### config.mk
export PLATFORM = ihp-sg13g2
export DESIGN_NAME = four_bit_mux_arbiter
export DESIGN_NICKNAME = d
export VERILOG_FILES = /design/src/rtl/four_bit_mux_pkg.sv /design/src/rtl/four_bit_2x1_mux.sv /design/src/rtl/four_bit_mux_arbiter.sv
export SDC_FILE = /design/constraint.sdc
export NUM_CORES = 1
export LEC_CHECK = 0
export ABC_CLOCK_PERIOD_IN_PS = 1200
export BUFFER_PORTS_ARGS = -buffer_cell sg13g2_buf_1
export CAP_MARGIN = 20
export CORE_AREA = 22 22 85 88
export DETAILED_ROUTE_END_ITERATION = 6
export DIE_AREA = 0 0 107 110
export GPL_TIMING_DRIVEN = 0
export HOLD_SLACK_MARGIN = 0.06
export REMOVE_ABC_BUFFERS = 1
export SLEW_MARGIN = 0
export SYNTH_ARGS = -nofsm -noshare
export SYNTH_HDL_FRONTEND = slang
export SYNTH_HIERARCHICAL = 1
export SYNTH_SLANG_ARGS = --single-unit
export TNS_END_PERCENT = 50
### constraint.sdc
create_clock -name clk -period 1.2 [get_ports clk]
set_clock_uncertainty 0.05 [all_clocks]
set_input_delay 0.24 -clock clk [delete_from_list [all_inputs] [get_ports clk]]
set_output_delay 0.24 -clock clk [all_outputs]
set_load 0.02 [all_outputs]
### src/rtl/four_bit_mux_pkg.sv
// Shared types and constants for the four_bit_mux_arbiter block.
//   state_t     : arbiter FSM state encoding
//   out_word_t  : payload held in the output register (source index + word)
//   DATA_W      : datapath word width
//   STAT_W      : width of the optional per-requester transfer counters
//   grant_onehot: maps an FSM state onto the one-hot grant vector
package four_bit_mux_pkg;

    localparam int unsigned DATA_W = 4;
    localparam int unsigned STAT_W = 8;

    typedef enum logic [1:0] {
        IDLE   = 2'd0,
        GRANT0 = 2'd1,
        GRANT1 = 2'd2
    } state_t;

    typedef struct packed {
        logic              src;
        logic [DATA_W-1:0] data;
    } out_word_t;

    function automatic logic [1:0] grant_onehot(input state_t s);
        logic [1:0] g;
        g = 2'b00;
        if (s == GRANT0) g = 2'b01;
        if (s == GRANT1) g = 2'b10;
        return g;
    endfunction

endpackage : four_bit_mux_pkg

### src/rtl/four_bit_2x1_mux.sv
// Combinational 4-bit 2:1 multiplexer.
//   a, b : candidate words (a chosen when sel = 0)
//   sel  : select
//   y_c  : selected word (combinational)
module four_bit_2x1_mux
    import four_bit_mux_pkg::*;
(
    input  logic [DATA_W-1:0] a,
    input  logic [DATA_W-1:0] b,
    input  logic              sel,
    output logic [DATA_W-1:0] y_c
);

    assign y_c = sel ? b : a;

endmodule : four_bit_2x1_mux

### src/rtl/four_bit_mux_arbiter.sv
// Round-robin arbiter/sequencer for the shared 4-bit 2:1 mux datapath.
// Two valid/ready requesters are granted one at a time, each for at most
// BURST_LEN consecutive transfers, and the selected word is registered into a
// single output stage with its own valid/ready handshake.
//   clk, rst_n              : clock, asynchronous active-low reset
//   in0_valid/data/ready    : requester 0 handshake (ready is combinational)
//   in1_valid/data/ready    : requester 1 handshake (ready is combinational)
//   out_valid/data/src      : registered output word and its requester index
//   out_ready               : consumer accepts out_data
//   grant                   : one-hot current grant, 00 when idle
// Optional: define MUX_ARB_STATS_EN to add xfer_cnt0/xfer_cnt1, saturating
// per-requester transfer counters.
module four_bit_mux_arbiter
    import four_bit_mux_pkg::*;
#(
    parameter int unsigned BURST_LEN = 4
) (
    input  logic              clk,
    input  logic              rst_n,
    input  logic              in0_valid,
    input  logic [DATA_W-1:0] in0_data,
    output logic              in0_ready,
    input  logic              in1_valid,
    input  logic [DATA_W-1:0] in1_data,
    output logic              in1_ready,
    output logic              out_valid,
    output logic [DATA_W-1:0] out_data,
    output logic              out_src,
    input  logic              out_ready,
    output logic [1:0]        grant
`ifdef MUX_ARB_STATS_EN
    ,
    output logic [STAT_W-1:0] xfer_cnt0,
    output logic [STAT_W-1:0] xfer_cnt1
`endif
);

    localparam int unsigned CNT_W = 4;
    localparam logic [CNT_W-1:0] CNT_LAST = CNT_W'(BURST_LEN - 1);

    state_t            state, state_n;
    logic [CNT_W-1:0]  burst_cnt, burst_n;
    logic              last_grant, last_n;
    out_word_t         out_q;
    logic [DATA_W-1:0] mux_y;
    logic              sel, stall, cur_valid, oth_valid, xfer;

    // Datapath select follows the FSM directly.
    assign sel = (state == GRANT1);

    four_bit_2x1_mux u_mux (
        .a   (in0_data),
        .b   (in1_data),
        .sel (sel),
        .y_c (mux_y)
    );

    // A full output register that is not being drained blocks all transfers.
    assign stall     = out_valid && !out_ready;
    assign in0_ready = (state == GRANT0) && !stall;
    assign in1_ready = (state == GRANT1) && !stall;
    assign cur_valid = sel ? in1_valid : in0_valid;
    assign oth_valid = sel ? in0_valid : in1_valid;
    assign xfer      = (state != IDLE) && cur_valid && !stall;

    assign out_data = out_q.data;
    assign out_src  = out_q.src;

    // State, burst counter, last-grant and registered grant vector.
    always_ff @(posedge clk or negedge rst_n) begin
        if (!rst_n) begin
            state      <= IDLE;
            burst_cnt  <= '0;
            last_grant <= 1'b1;
            grant      <= 2'b00;
        end else begin
            state      <= state_n;
            burst_cnt  <= burst_n;
            last_grant <= last_n;
            grant      <= grant_onehot(state_n);
        end
    end

    // Next-state: round-robin on ties, release on idle requester or full burst.
    always_comb begin
        state_n = state;
        burst_n = burst_cnt;
        last_n  = last_grant;
        case (state)
            IDLE: begin
                burst_n = '0;
                if (in0_valid && in1_valid) begin
                    state_n = last_grant ? GRANT0 : GRANT1;
                end else if (in0_valid) begin
                    state_n = GRANT0;
                end else if (in1_valid) begin
                    state_n = GRANT1;
                end
            end
            GRANT0, GRANT1: begin
                if (!cur_valid || (xfer && (burst_cnt == CNT_LAST))) begin
                    burst_n = '0;
                    if (oth_valid) begin
                        state_n = sel ? GRANT0 : GRANT1;
                    end else if (cur_valid) begin
                        state_n = state;
                    end else begin
                        state_n = IDLE;
                    end
                end else if (xfer) begin
                    burst_n = burst_cnt + CNT_W'(1);
                end
            end
            default: begin
                state_n = IDLE;
                burst_n = '0;
            end
        endcase
        if (state_n == GRANT0) last_n = 1'b0;
        if (state_n == GRANT1) last_n = 1'b1;
    end

    // Output stage: a new word always wins over a drain in the same cycle.
    always_ff @(posedge clk or negedge rst_n) begin
        if (!rst_n) begin
            out_valid <= 1'b0;
            out_q     <= '0;
        end else if (xfer) begin
            out_valid  <= 1'b1;
            out_q.data <= mux_y;
            out_q.src  <= sel;
        end else if (out_ready) begin
            out_valid <= 1'b0;
        end
    end

`ifdef MUX_ARB_STATS_EN
    // Saturating per-requester transfer counters.
    always_ff @(posedge clk or negedge rst_n) begin
        if (!rst_n) begin
            xfer_cnt0 <= '0;
            xfer_cnt1 <= '0;
        end else if (xfer) begin
            if (!sel && (xfer_cnt0 != '1)) xfer_cnt0 <= xfer_cnt0 + STAT_W'(1);
            if (sel && (xfer_cnt1 != '1))  xfer_cnt1 <= xfer_cnt1 + STAT_W'(1);
        end
    end
`endif

endmodule : four_bit_mux_arbiter

# == Word-level counts from Yosys, hierarchy flattened ==
# Index checks and enable logic that the tools add are counted.
# classes
eq_ne,6
muxes,21
n_addsub,1
reduce_logical,16
# ops
cell,n
2-to-1 mux 2 bit,9
2-to-1 mux 4 bit,4
logical AND 1 bit,7
2-to-1 mux 1 bit,7
nonzero test 2 bit,3
adder 4 x 1 -> 4 bit (second input constant),1
equality test 2 x 1 -> 1 bit (second input constant),2
equality test 2 bit (second input constant),2
equality test 4 x 2 -> 1 bit (second input constant),1
one-hot mux 2 bit (2 select lines),1
zero test 1 bit,3
inequality test 3 bit (second input constant),1
zero test 2 bit,1
OR reduction 2 bit,1
logical OR 1 bit,1
# word_totals
out_inout_bits,10
regBits,15
wordCells,51

# == Longest topological paths before layout ==
# Gate-level depths: netlist of the first run.
# logic_depth
word_depth,11
depth_mapped,6
ltp_nobuf,5

# == Cells and area by module ==
# The synthesis of the first run kept the hierarchy.
# by_module_without_submodules
mod,cells_each,seq_area_each_um2,area_per_inst_um2,n_inst
four_bit_mux_arbiter,75,636.9,1304.4,1
four_bit_2x1_mux,4,0.0,72.6,1

# == Worst setup path before layout of the first run ==
# Ideal clock, no wire load.
# synth_timing
path_type,flip-flop to flip-flop
startpoint,register state[0]
endpoint,register out_q (netlist bit out_data[0])
stages_incl_launch_ff,7
slack_ps,119
t_required_ps,1028
t_arrival_ps,909
cell_sequence,dfrbpq_1 -> buf_8 -> nand2b_2 -> inv_2 -> a22oi_1 -> nor2_2 -> mux2_1
# synth_between
elab_chain_len,4
elab_cells_between_ends,6
cone_classes,eq/ne: 1; mux: 2; reduce/logical: 3
# synth_lines
element,line,source
"start, declared",four_bit_mux_arbiter.sv:41,"state_t state, state_n;"
"start signal, assigned",four_bit_mux_arbiter.sv:77,state <= state_n;
equality test 2 bit *,four_bit_mux_arbiter.sv:49,assign sel = (state == GRANT1);
named net sel,four_bit_mux_arbiter.sv:46,"logic sel, stall, cur_valid, oth_valid, xfer;"
2-to-1 mux 1 bit,four_bit_mux_arbiter.sv:62,assign cur_valid = sel ? in1_valid : in0_valid;
logical AND 1 bit (2 in a row),four_bit_mux_arbiter.sv:64,assign xfer = (state != IDLE) && cur_valid && !stall;
"end, declared",four_bit_mux_arbiter.sv:44,out_word_t out_q;
# Mark *: on every way through the listed nets, which the timed path passes. The rest lies on a longest branch.
# A chain may end at the register's enable or synchronous reset.

# == Final worst setup path of the first run ==
# layout_timing
startpoint,register state[0]
endpoint,output in0_ready
# layout_between
elab_chain_len,2
# layout_lines
element,line,source
equality test 2 x 1 -> 1 bit,four_bit_mux_arbiter.sv:60,assign in0_ready = (state == GRANT0) && !stall;
logical AND 1 bit,four_bit_mux_arbiter.sv:60,
"end, declared",four_bit_mux_arbiter.sv:22,"output logic in0_ready,"
# No other way between the ends.

==> flow_metrics.py, run 1 <==
metrics = {
    "run_status": {
        "status": "complete, no violations",
    },
    "critical_path": {
        "arrival_ps": 830,
        "ff2ff_setup_slack_ps": 150,
        "path_class": "reg -> out",
        "r2r_end": "out_data[2]",
        "reg2regPathDepth": 5,
        "crit_fanout": 8,
        "critPathLaunchType": "flop",
        "end_kind": "output port",
        "crit_required_ps": 910,
        "worstReg2RegStart": "state[0]",
    },
    "global_route": {
        "grt_max_degree": 9,
        "antenna_found_initial": 0,
        "grt_pass1_wl_microns": 4390,
        "grt_pass1_vias": 698,
        "grt.total_usage": 0.0339,
        "grt_overflow": 0,
    },
    "floorplanning": {
        "fp.dieArea_sq_um": 11800,
        "core_sq_um": 4040,
        "fp.dieW_microns": 107,
        "tapCellCount": 0,
        "start_util": 0.341,
        "die_h_microns": 110,
        "io_pins": 23,
        "rows": 17,
    },
    "timing": {
        "max_freq_mhz": 890,
        "worst_pin_slew_ps": 238,
        "fin_crit_sh": 0.937,
        "finalSetupTns_ps": 0,
        "rsz0062_at_grt": "false",
        "report.final.hold_viol_count": 0,
        "relSlewSlack": 0.905,
        "period_needed_ps": 1120,
        "holdWs_ps": 253,
        "drv_fanout": 0,
        "finalSetupViolations": 0,
        "drv_slew": 0,
    },
    "route": {
        "wire_per_inst_microns": 25.9,
        "routed_wl_microns": 2770,
        "ant_nets": 0,
        "via_per_inst": 6.42,
        "drtIter0Drc": 34,
        "drtPass1Iterations": 4,
        "remaining_drc_errors": 0,
        "vias": 687,
    },
    "run": {
        "maxCapViolCount": 0,
    },
    "power": {
        "ir_drop_v": 0.00200,
        "leakagePower_nw": 160,
        "powerDensity_nw_per_um2": 742,
    },
    "cts": {
        "cts_buffer_depth": 2,
        "clk_latency_ps": 170,
        "cts_hold_buf": 0,
        "cts_setup_buffers": 0,
        "cts_buffers": 3,
        "ctsResizeCount": 2,
        "cts_tree": "built",
        "cts_root_buf": "buf_2",
        "htreeDepth": 1,
        "clk_pin_slew_ps": 70,
        "cts_num_sinks": 13,
    },
    "yosys": {
        "synth-seq-cells": 13,
        "netlist_instances": 79,
        "synth_cell_types": 26,
        "yosys_warnings": 4,
        "syn_area_per_cell_sq_um": 17.4,
        "syn_area_sq_um": 1380,
        "ys_seq_area_frac": 0.462,
    },
    "layout": {
        "syn_to_final_growth_pct": 14.6,
        "layout_commonest_cell": "buf_1",
        "drive_gt1_frac": 0.140,
        "fin_nets": 121,
        "layout_common_cells": "buf_1, dfrbpq_1, o21ai_1",
        "n_antenna_cell": 0,
    },
    "placement": {
        "port_buffers": 22,
        "gp_congestion": 0.539,
        "post-dp-hpwl_microns": 2300,
    },
    "min_path": {
        "min-delay-start": "in0_valid",
        "min_to": "grant[1]",
        "holdPathStages": 2,
        "hp-class": "in -> reg",
    },
}
routing by layer:
layer | part of all wire | global-route usage | up-vias | routed length (microns)
Metal1 | - | - | 351 | -
Metal2 | 0.44 | 0.0756 | 315 | 1230
Metal3 | 0.52 | 0.0611 | 21 | 1440
Metal4 | 0.035 | 0 | 0 | 98
Metal5 | 0 | 0 | - | 0
flip-flops by register name, summed over array words and instances (netlist names):
| name | flops |
|---|---|
| grant | 1 |
| out_data | 4 |
| out_valid | 1 |
| state | 1 |
| burst_cnt | 4 |
| out_src | 1 |
| last_grant | 1 |
final cells by class:
| cell class | count | area [sq um] |
|---|---|---|
| Fill cell | 260 | 2460 |
| Sequential cell | 13 | 640 |
| Multi-Input combinational cell | 60 | 691 |
| Clock inverter | 1 | 5.44 |
| Clock buffer | 3 | 27.2 |
| Inverter | 5 | 29.0 |
| Timing Repair Buffer | 25 | 185 |
where the power goes:
part	total [W]	internal [W]	switching (W)
combinational	0.000294	0.000129	0.000165
sequential	0.000738	0.000701	0.0000371
clock	0.000140	0.0000528	0.0000867
total	0.00117	0.000882	0.000289
cells by family after synthesis:
kind of cell | Yosys count | synth area share
xor gates and xnor gates | 1 | 0.0105
AOI/OAI and AO/OA | 20 | 0.147
buffers and inverters | 6 | 0.0382
DFF | 13 | 0.462
and+or+nand+nor | 30 | 0.221
muxes | 9 | 0.120
worst max-delay path by stage:
stage,startpoint,end,slack (ps),cells after the start
after global placement,state[0],out_data[1],60,5
final,state[0],in0_ready,80,4
after global routing,state[0],in0_ready,10,4
after detailed placement,grant[1],out_data[1],110,5
after CTS,state[0],in0_ready,20,4
after floorplan,state[0],out_data[0],120,5
cell usage after synthesis:
cell      number  share of area
nor2b_1        2          0.013
dfrbpq_1      13           0.46
and2_1         1         0.0066
nand2b_2       1          0.011
buf_8          1          0.017
mux2_2         1          0.014
a221oi_1       3          0.032
nand4_1        1         0.0079
mux2_1         8           0.11
inv_1          4          0.016
nor4_1         1         0.0079
nor2b_2        1         0.0092
o21ai_1        9          0.059
nand2b_1       3          0.020
xor2_1         1          0.011
nor2_2         1         0.0079
nor3_2         1          0.012
inv_2          1         0.0053
or3_2          1          0.011
or3_1          4          0.037
a22oi_1        3          0.024
or2_1          2          0.013
nor2_1         2          0.011
nand2_1        7          0.037
a21oi_1        5          0.033
nand3b_1       2          0.018
stage by stage:
stage               cell area, sq um  std cells  setup WS, ps  power (W)   util
global placement                1510        100          63.3    0.00103  0.374
CTS                             1570        107          15.6    0.00117  0.389
detailed placement              1530        103           110    0.00104  0.380
global route                    1580        107          10.3    0.00122  0.391
finish                          1580        107          76.0    0.00117  0.391
floorplan                       1350         78           122   0.000934      -
critical path, cell delays in order (launching register included):
cell and delay [ps]:
dfrbpq_2 220, buf_2 120, nor2b_2 130, and2_1 100
buf_2 100
Note: power is estimated with default switching activity, not from simulation.
==> run 2: changes to the inputs <==
==> constraint.sdc (replaced) <==
create_clock -name clk -period 1.2 [get_ports clk]
set_clock_uncertainty 0.05 [all_clocks]
set_input_delay 0.24 -clock clk [delete_from_list [all_inputs] [get_ports clk]]
set_output_delay 0.24 -clock clk [all_outputs]
set_load 0.005 [all_outputs]
==> run 2 against run 1 <==
Against the previous run:
- critical path depth increased by 1
- worst hold slack got worse by 4.1 ps
- global-route usage unchanged
- flip-flop and latch count unchanged
- non-clock buffer count unchanged
- utilization about the same
- design area decreased by 0.12%
- largest power group unchanged
- highest routed layer unchanged
==> flow_metrics.py, run 2 (synthesis results as in run 1) <==
metrics = {
    "timing": {
        "drv_fanout": 0,
        "max_freq_mhz": 904,
        "rsz0062_at_grt": "false",
        "finalSetupViolations": 0,
        "drv_slew": 0,
        "finalSetupTns_ps": 0,
        "relSlewSlack": 0.906,
        "period_needed_ps": 1110,
        "fin_crit_sh": 0.922,
        "report.final.hold_viol_count": 0,
        "setup_ws_ps": 93.2,
        "worst_pin_slew_ps": 237,
    },
    "critical_path": {
        "crit_required_ps": 1210,
        "crit_fanout": 8,
        "arrival_ps": 1120,
        "slowest_delay_ps": 280,
        "crit_chain": "nand2b_2 -> inv_2 -> a22oi_1 -> nor2_2 -> mux2_1",
        "startpoint": "grant[1]",
        "critPathLaunchType": "flop",
        "cp-endpoint": "out_data[2]",
        "cp_slowest_cell": "dfrbpq_1",
        "r2r_end": "out_data[2]",
        "end_kind": "flop",
        "ff2ff_setup_slack_ps": 90,
        "path_class": "reg -> reg",
        "reg2regPathDepth": 5,
        "worstReg2RegStart": "grant[1]",
    },
    "global_route": {
        "grt.total_usage": 0.0339,
        "grt_overflow": 0,
        "grt_max_degree": 9,
        "antenna_found_initial": 0,
        "grt_pass1_wl_microns": 4390,
        "grt_pass1_vias": 698,
    },
    "power": {
        "powerDensity_nw_per_um2": 710,
        "leakagePower_nw": 160,
        "ir_drop_v": 0.00162,
    },
    "floorplanning": {
        "fp.dieW_microns": 107,
        "core_sq_um": 4040,
        "tapCellCount": 0,
        "start_util": 0.341,
        "rows": 17,
        "die_h_microns": 110,
        "io_pins": 23,
        "fp.dieArea_sq_um": 11800,
    },
    "cts": {
        "cts_buffers": 3,
        "htreeDepth": 1,
        "cts_num_sinks": 13,
        "cts_buffer_depth": 2,
        "cts_root_buf": "buf_2",
        "clk_pin_slew_ps": 70,
        "clk_latency_ps": 170,
        "cts_tree": "built",
    },
    "placement": {
        "placed_cells": 103,
        "port_buffers": 22,
        "gp_congestion": 0.539,
        "post-dp-hpwl_microns": 2300,
        "place_area_sq_um": 1530,
        "pre_cts_ws_ps": 110,
    },
    "run_status": {
        "status": "complete, no violations",
    },
    "layout": {
        "final_core_util": 0.390,
        "drive_gt1_frac": 0.112,
        "stdcell_area_sq_um": 1580,
        "fin_nets": 121,
        "layout_common_cells": "buf_1, dfrbpq_1, o21ai_1",
        "layout_commonest_cell": "buf_1",
        "n_antenna_cell": 0,
        "syn_to_final_growth_pct": 14.5,
        "finalNonFillerCells": 107,
        "fillers": 261,
    },
    "route": {
        "remaining_drc_errors": 0,
        "routed_wl_microns": 2770,
        "via_per_inst": 6.36,
        "drtIter0Drc": 33,
        "ant_nets": 0,
        "wire_per_inst_microns": 25.9,
        "vias": 680,
        "drtPass1Iterations": 4,
    },
    "run": {
        "maxCapViolCount": 0,
    },
    "min_path": {
        "hp-class": "in -> reg",
    },
}
## run 2: cell count changes in the layout (fill, tap and decap cells not counted)
cell / change
nor2b_1: +1
buf_4: +1
nor2b_2: -1
dfrbpq_1: +1
buf_2: -2
dfrbpq_2: -1
buf_1: +1
## run 2: stage by stage
step | total power, W | hold WS (ps)
floorplan | 0.000886 | 234
global placement | 0.000976 | 239
detailed placement | 0.000991 | 242
CTS | 0.00112 | 240
global route | 0.00117 | 261
finish | 0.00112 | 248
## run 2: area by class of cell
type                       instances  area [sq um]  share of cell area
clock inverter                     1          5.44             0.00345
sequential                        13           639               0.405
timing repair buffer              25           189               0.120
inverter                           5          29.0              0.0184
clock buffer                       3          27.2              0.0173
multi-input combinational         60           688               0.436
## run 2: how the worst min path moves through the flow
stage          slack [ps]  cells after the start      start        to
2_1_floorplan         230                      2    out_src   out_src
3_3_place_gp          240                      2    out_src   out_src
3_5_place_dp          240                      2    out_src   out_src
4_1_cts               240                      2  in0_valid  grant[1]
5_1_grt               260                      2  in0_valid  grant[1]
6_report              250                      2  in0_valid  grant[1]
## run 2: critical path, delay by kind of cell (launching register included)
kind	cells	cell delay, ps
AO/OA/AOI/OAI	1	110
AND/OR/NAND/NOR	2	270
flip-flops	1	280
multiplexers	1	200
buffers and inverters	1	100
## run 2: timing repair
item / in CTS / in global routing
hold buffers: 0 / 0
setup buffers: 0 / 0
endpoints found under the setup margin: 1 / 1
resized for setup: 1 / 2
## run 2: per-layer routing
layer / track usage / vias up / routed length (microns)
Metal4: 0 / 0 / 104
Metal5: 0 / - / 0
Metal2: 0.0756 / 308 / 1230
Metal1: - / 351 / -
Metal3: 0.0611 / 21 / 1430
## run 2: where the power goes
| group | switching [W] | internal (W) |
|---|---|---|
| clock | 0.0000867 | 0.0000528 |
| sequential | 0.0000370 | 0.000700 |
| combinational | 0.000117 | 0.000127 |
==> run 3: changes to the inputs <==
--- a/config.mk
+++ b/config.mk
@@ -8,11 +8,14 @@
 export ABC_CLOCK_PERIOD_IN_PS = 1200
 export BUFFER_PORTS_ARGS = -buffer_cell sg13g2_buf_1
 export CAP_MARGIN = 20
-export CORE_AREA = 22 22 85 88
+export CELL_PAD_IN_SITES_DETAIL_PLACEMENT = 1
+export CELL_PAD_IN_SITES_GLOBAL_PLACEMENT = 2
+export CORE_MARGIN = 22
+export CORE_UTILIZATION = 33
 export DETAILED_ROUTE_END_ITERATION = 6
-export DIE_AREA = 0 0 107 110
 export GPL_TIMING_DRIVEN = 0
 export HOLD_SLACK_MARGIN = 0.06
+export PLACE_DENSITY_LB_ADDON = 0.1
 export REMOVE_ABC_BUFFERS = 1
 export SLEW_MARGIN = 0
 export SYNTH_ARGS = -nofsm -noshare
==> run 3 against run 2 <==
Against the previous run:
- non-clock buffer count stayed put
- count of clock-buffer cells in the layout stayed put
- setup slack improved by 11 ps
- critical path type is now reg -> out
- largest cell class unchanged
- largest power group unchanged
- highest routed layer is now Metal5
==> flow_metrics.py, run 3 (synthesis results as in run 1) <==
metrics = {
    "cts": {
        "htreeDepth": 1,
        "ctsResizeCount": 0,
        "clk_latency_ps": 170,
        "cts_hold_buf": 0,
        "cts_tree": "built",
        "cts_buffers": 3,
        "cts_buffer_depth": 2,
        "cts_num_sinks": 13,
        "cts_setup_buffers": 0,
        "clk_pin_slew_ps": 80,
        "cts_root_buf": "buf_2",
    },
    "critical_path": {
        "cp_slowest_cell": "dfrbpq_1",
        "end_kind": "output port",
        "arrival_ps": 810,
        "critPathLaunchType": "flop",
        "crit_chain": "nor2b_2 -> nor2_1 -> buf_1",
        "path_class": "reg -> out",
        "crit_fanout": 8,
        "crit_required_ps": 910,
        "slowest_delay_ps": 210,
    },
    "route": {
        "routed_wl_microns": 2920,
        "wl_metal4_microns": 1,
        "drtIter0Drc": 38,
        "drtPass1Iterations": 4,
        "wire_per_inst_microns": 27.3,
        "remaining_drc_errors": 0,
        "via_per_inst": 6.17,
        "metal2Wirelength_microns": 1610,
        "ant_nets": 0,
        "vias": 660,
        "wl_metal3_microns": 1290,
    },
    "floorplanning": {
        "fp.dieArea_sq_um": 11800,
        "io_pins": 23,
        "rows": 16,
        "die_h_microns": 109,
        "start_util": 0.354,
        "fp.dieW_microns": 109,
        "tapCellCount": 0,
        "core_sq_um": 3890,
    },
    "min_path": {
        "hp-class": "in -> reg",
    },
    "placement": {
        "pre_cts_ws_ps": 103,
        "post-dp-hpwl_microns": 2400,
        "gp_congestion": 0.504,
        "port_buffers": 22,
    },
    "layout": {
        "layout_common_cells": "buf_1, dfrbpq_1, o21ai_1",
        "n_antenna_cell": 0,
        "drive_gt1_frac": 0.0935,
        "syn_to_final_growth_pct": 13.8,
        "layout_commonest_cell": "buf_1",
        "fin_nets": 121,
    },
    "timing": {
        "drv_fanout": 0,
        "worst_pin_slew_ps": 234,
        "holdWs_ps": 244,
        "relSlewSlack": 0.907,
        "setup_ws_ps": 105,
        "period_needed_ps": 1100,
        "rsz0062_at_grt": "false",
        "drv_slew": 0,
        "finalSetupViolations": 0,
        "max_freq_mhz": 913,
        "finalSetupTns_ps": 0,
        "report.final.hold_viol_count": 0,
        "fin_crit_sh": 0.913,
    },
    "power": {
        "leakagePower_nw": 140,
        "total_power_w": 0.00111,
        "ir_drop_v": 0.00607,
        "powerDensity_nw_per_um2": 708,
    },
    "global_route": {
        "grt_overflow": 0,
        "grt_pass1_wl_microns": 4680,
        "grt_max_degree": 9,
        "antenna_found_initial": 0,
        "grt_pass1_vias": 752,
        "grt.total_usage": 0.0355,
    },
    "run": {
        "maxCapViolCount": 0,
    },
    "run_status": {
        "status": "complete, no violations",
    },
}
run 3: changes by cell type in the layout (fill, tap and decap cells not counted):
cell / change
buf_1: +1
dfrbpq_2: -1
buf_4: -1
dfrbpq_1: +1
run 3: path summary, 6_finish.rpt:
kind,from,endpoint,slack (ps),depth (start not counted)
hold reg to reg,out_src,out_src,260,2
max in group asynchronous,rst_n,burst_cnt[0],620,2
setup reg to reg,grant[1],out_data[1],110,5
hold / removal,in0_valid,grant[1],240,2
min in group asynchronous,rst_n,out_data[1],380,2
setup / recovery,out_valid,in1_ready,100,3
run 3: critical path, delay by kind of cell, from the launching register on:
family	cells	cell delay (ps)
buffers and inverters	1	100
DFF	1	210
and+or+nand+nor	2	320
run 3: power breakdown:
part	internal (W)	switching, W
Combinational	0.000124	0.000112
Sequential	0.000698	0.0000360
Clock	0.0000528	0.0000862
Total	0.000875	0.000234
run 3: per-layer routing:
layer	track usage	part of all wire
Metal5	0	0.0051
Metal4	0	0.00034
Metal3	0.0588	0.44
Metal2	0.0867	0.55
run 3: layout make-up:
cell class              instances  area (sq um)
inverters                       5          29.0
flip-flops and latches         13           637
clock inverters                 1          5.44
multi-input cells              60           688
repair buffers                 25           181
clock buffers                   3          27.2
fillers                       288          2320
run 3: metrics by stage:
| stage | instance area [sq um] | utilization | instances |
|---|---|---|---|
| 3_5_place_dp | 1530 | 0.395 | 103 |
| 5_1_grt | 1570 | 0.403 | 107 |
| 3_3_place_gp | 1510 | 0.389 | 100 |
| 4_1_cts | 1570 | 0.403 | 107 |
| 6_report | 1570 | 0.403 | 107 |
| 2_1_floorplan | 1350 | - | 78 |
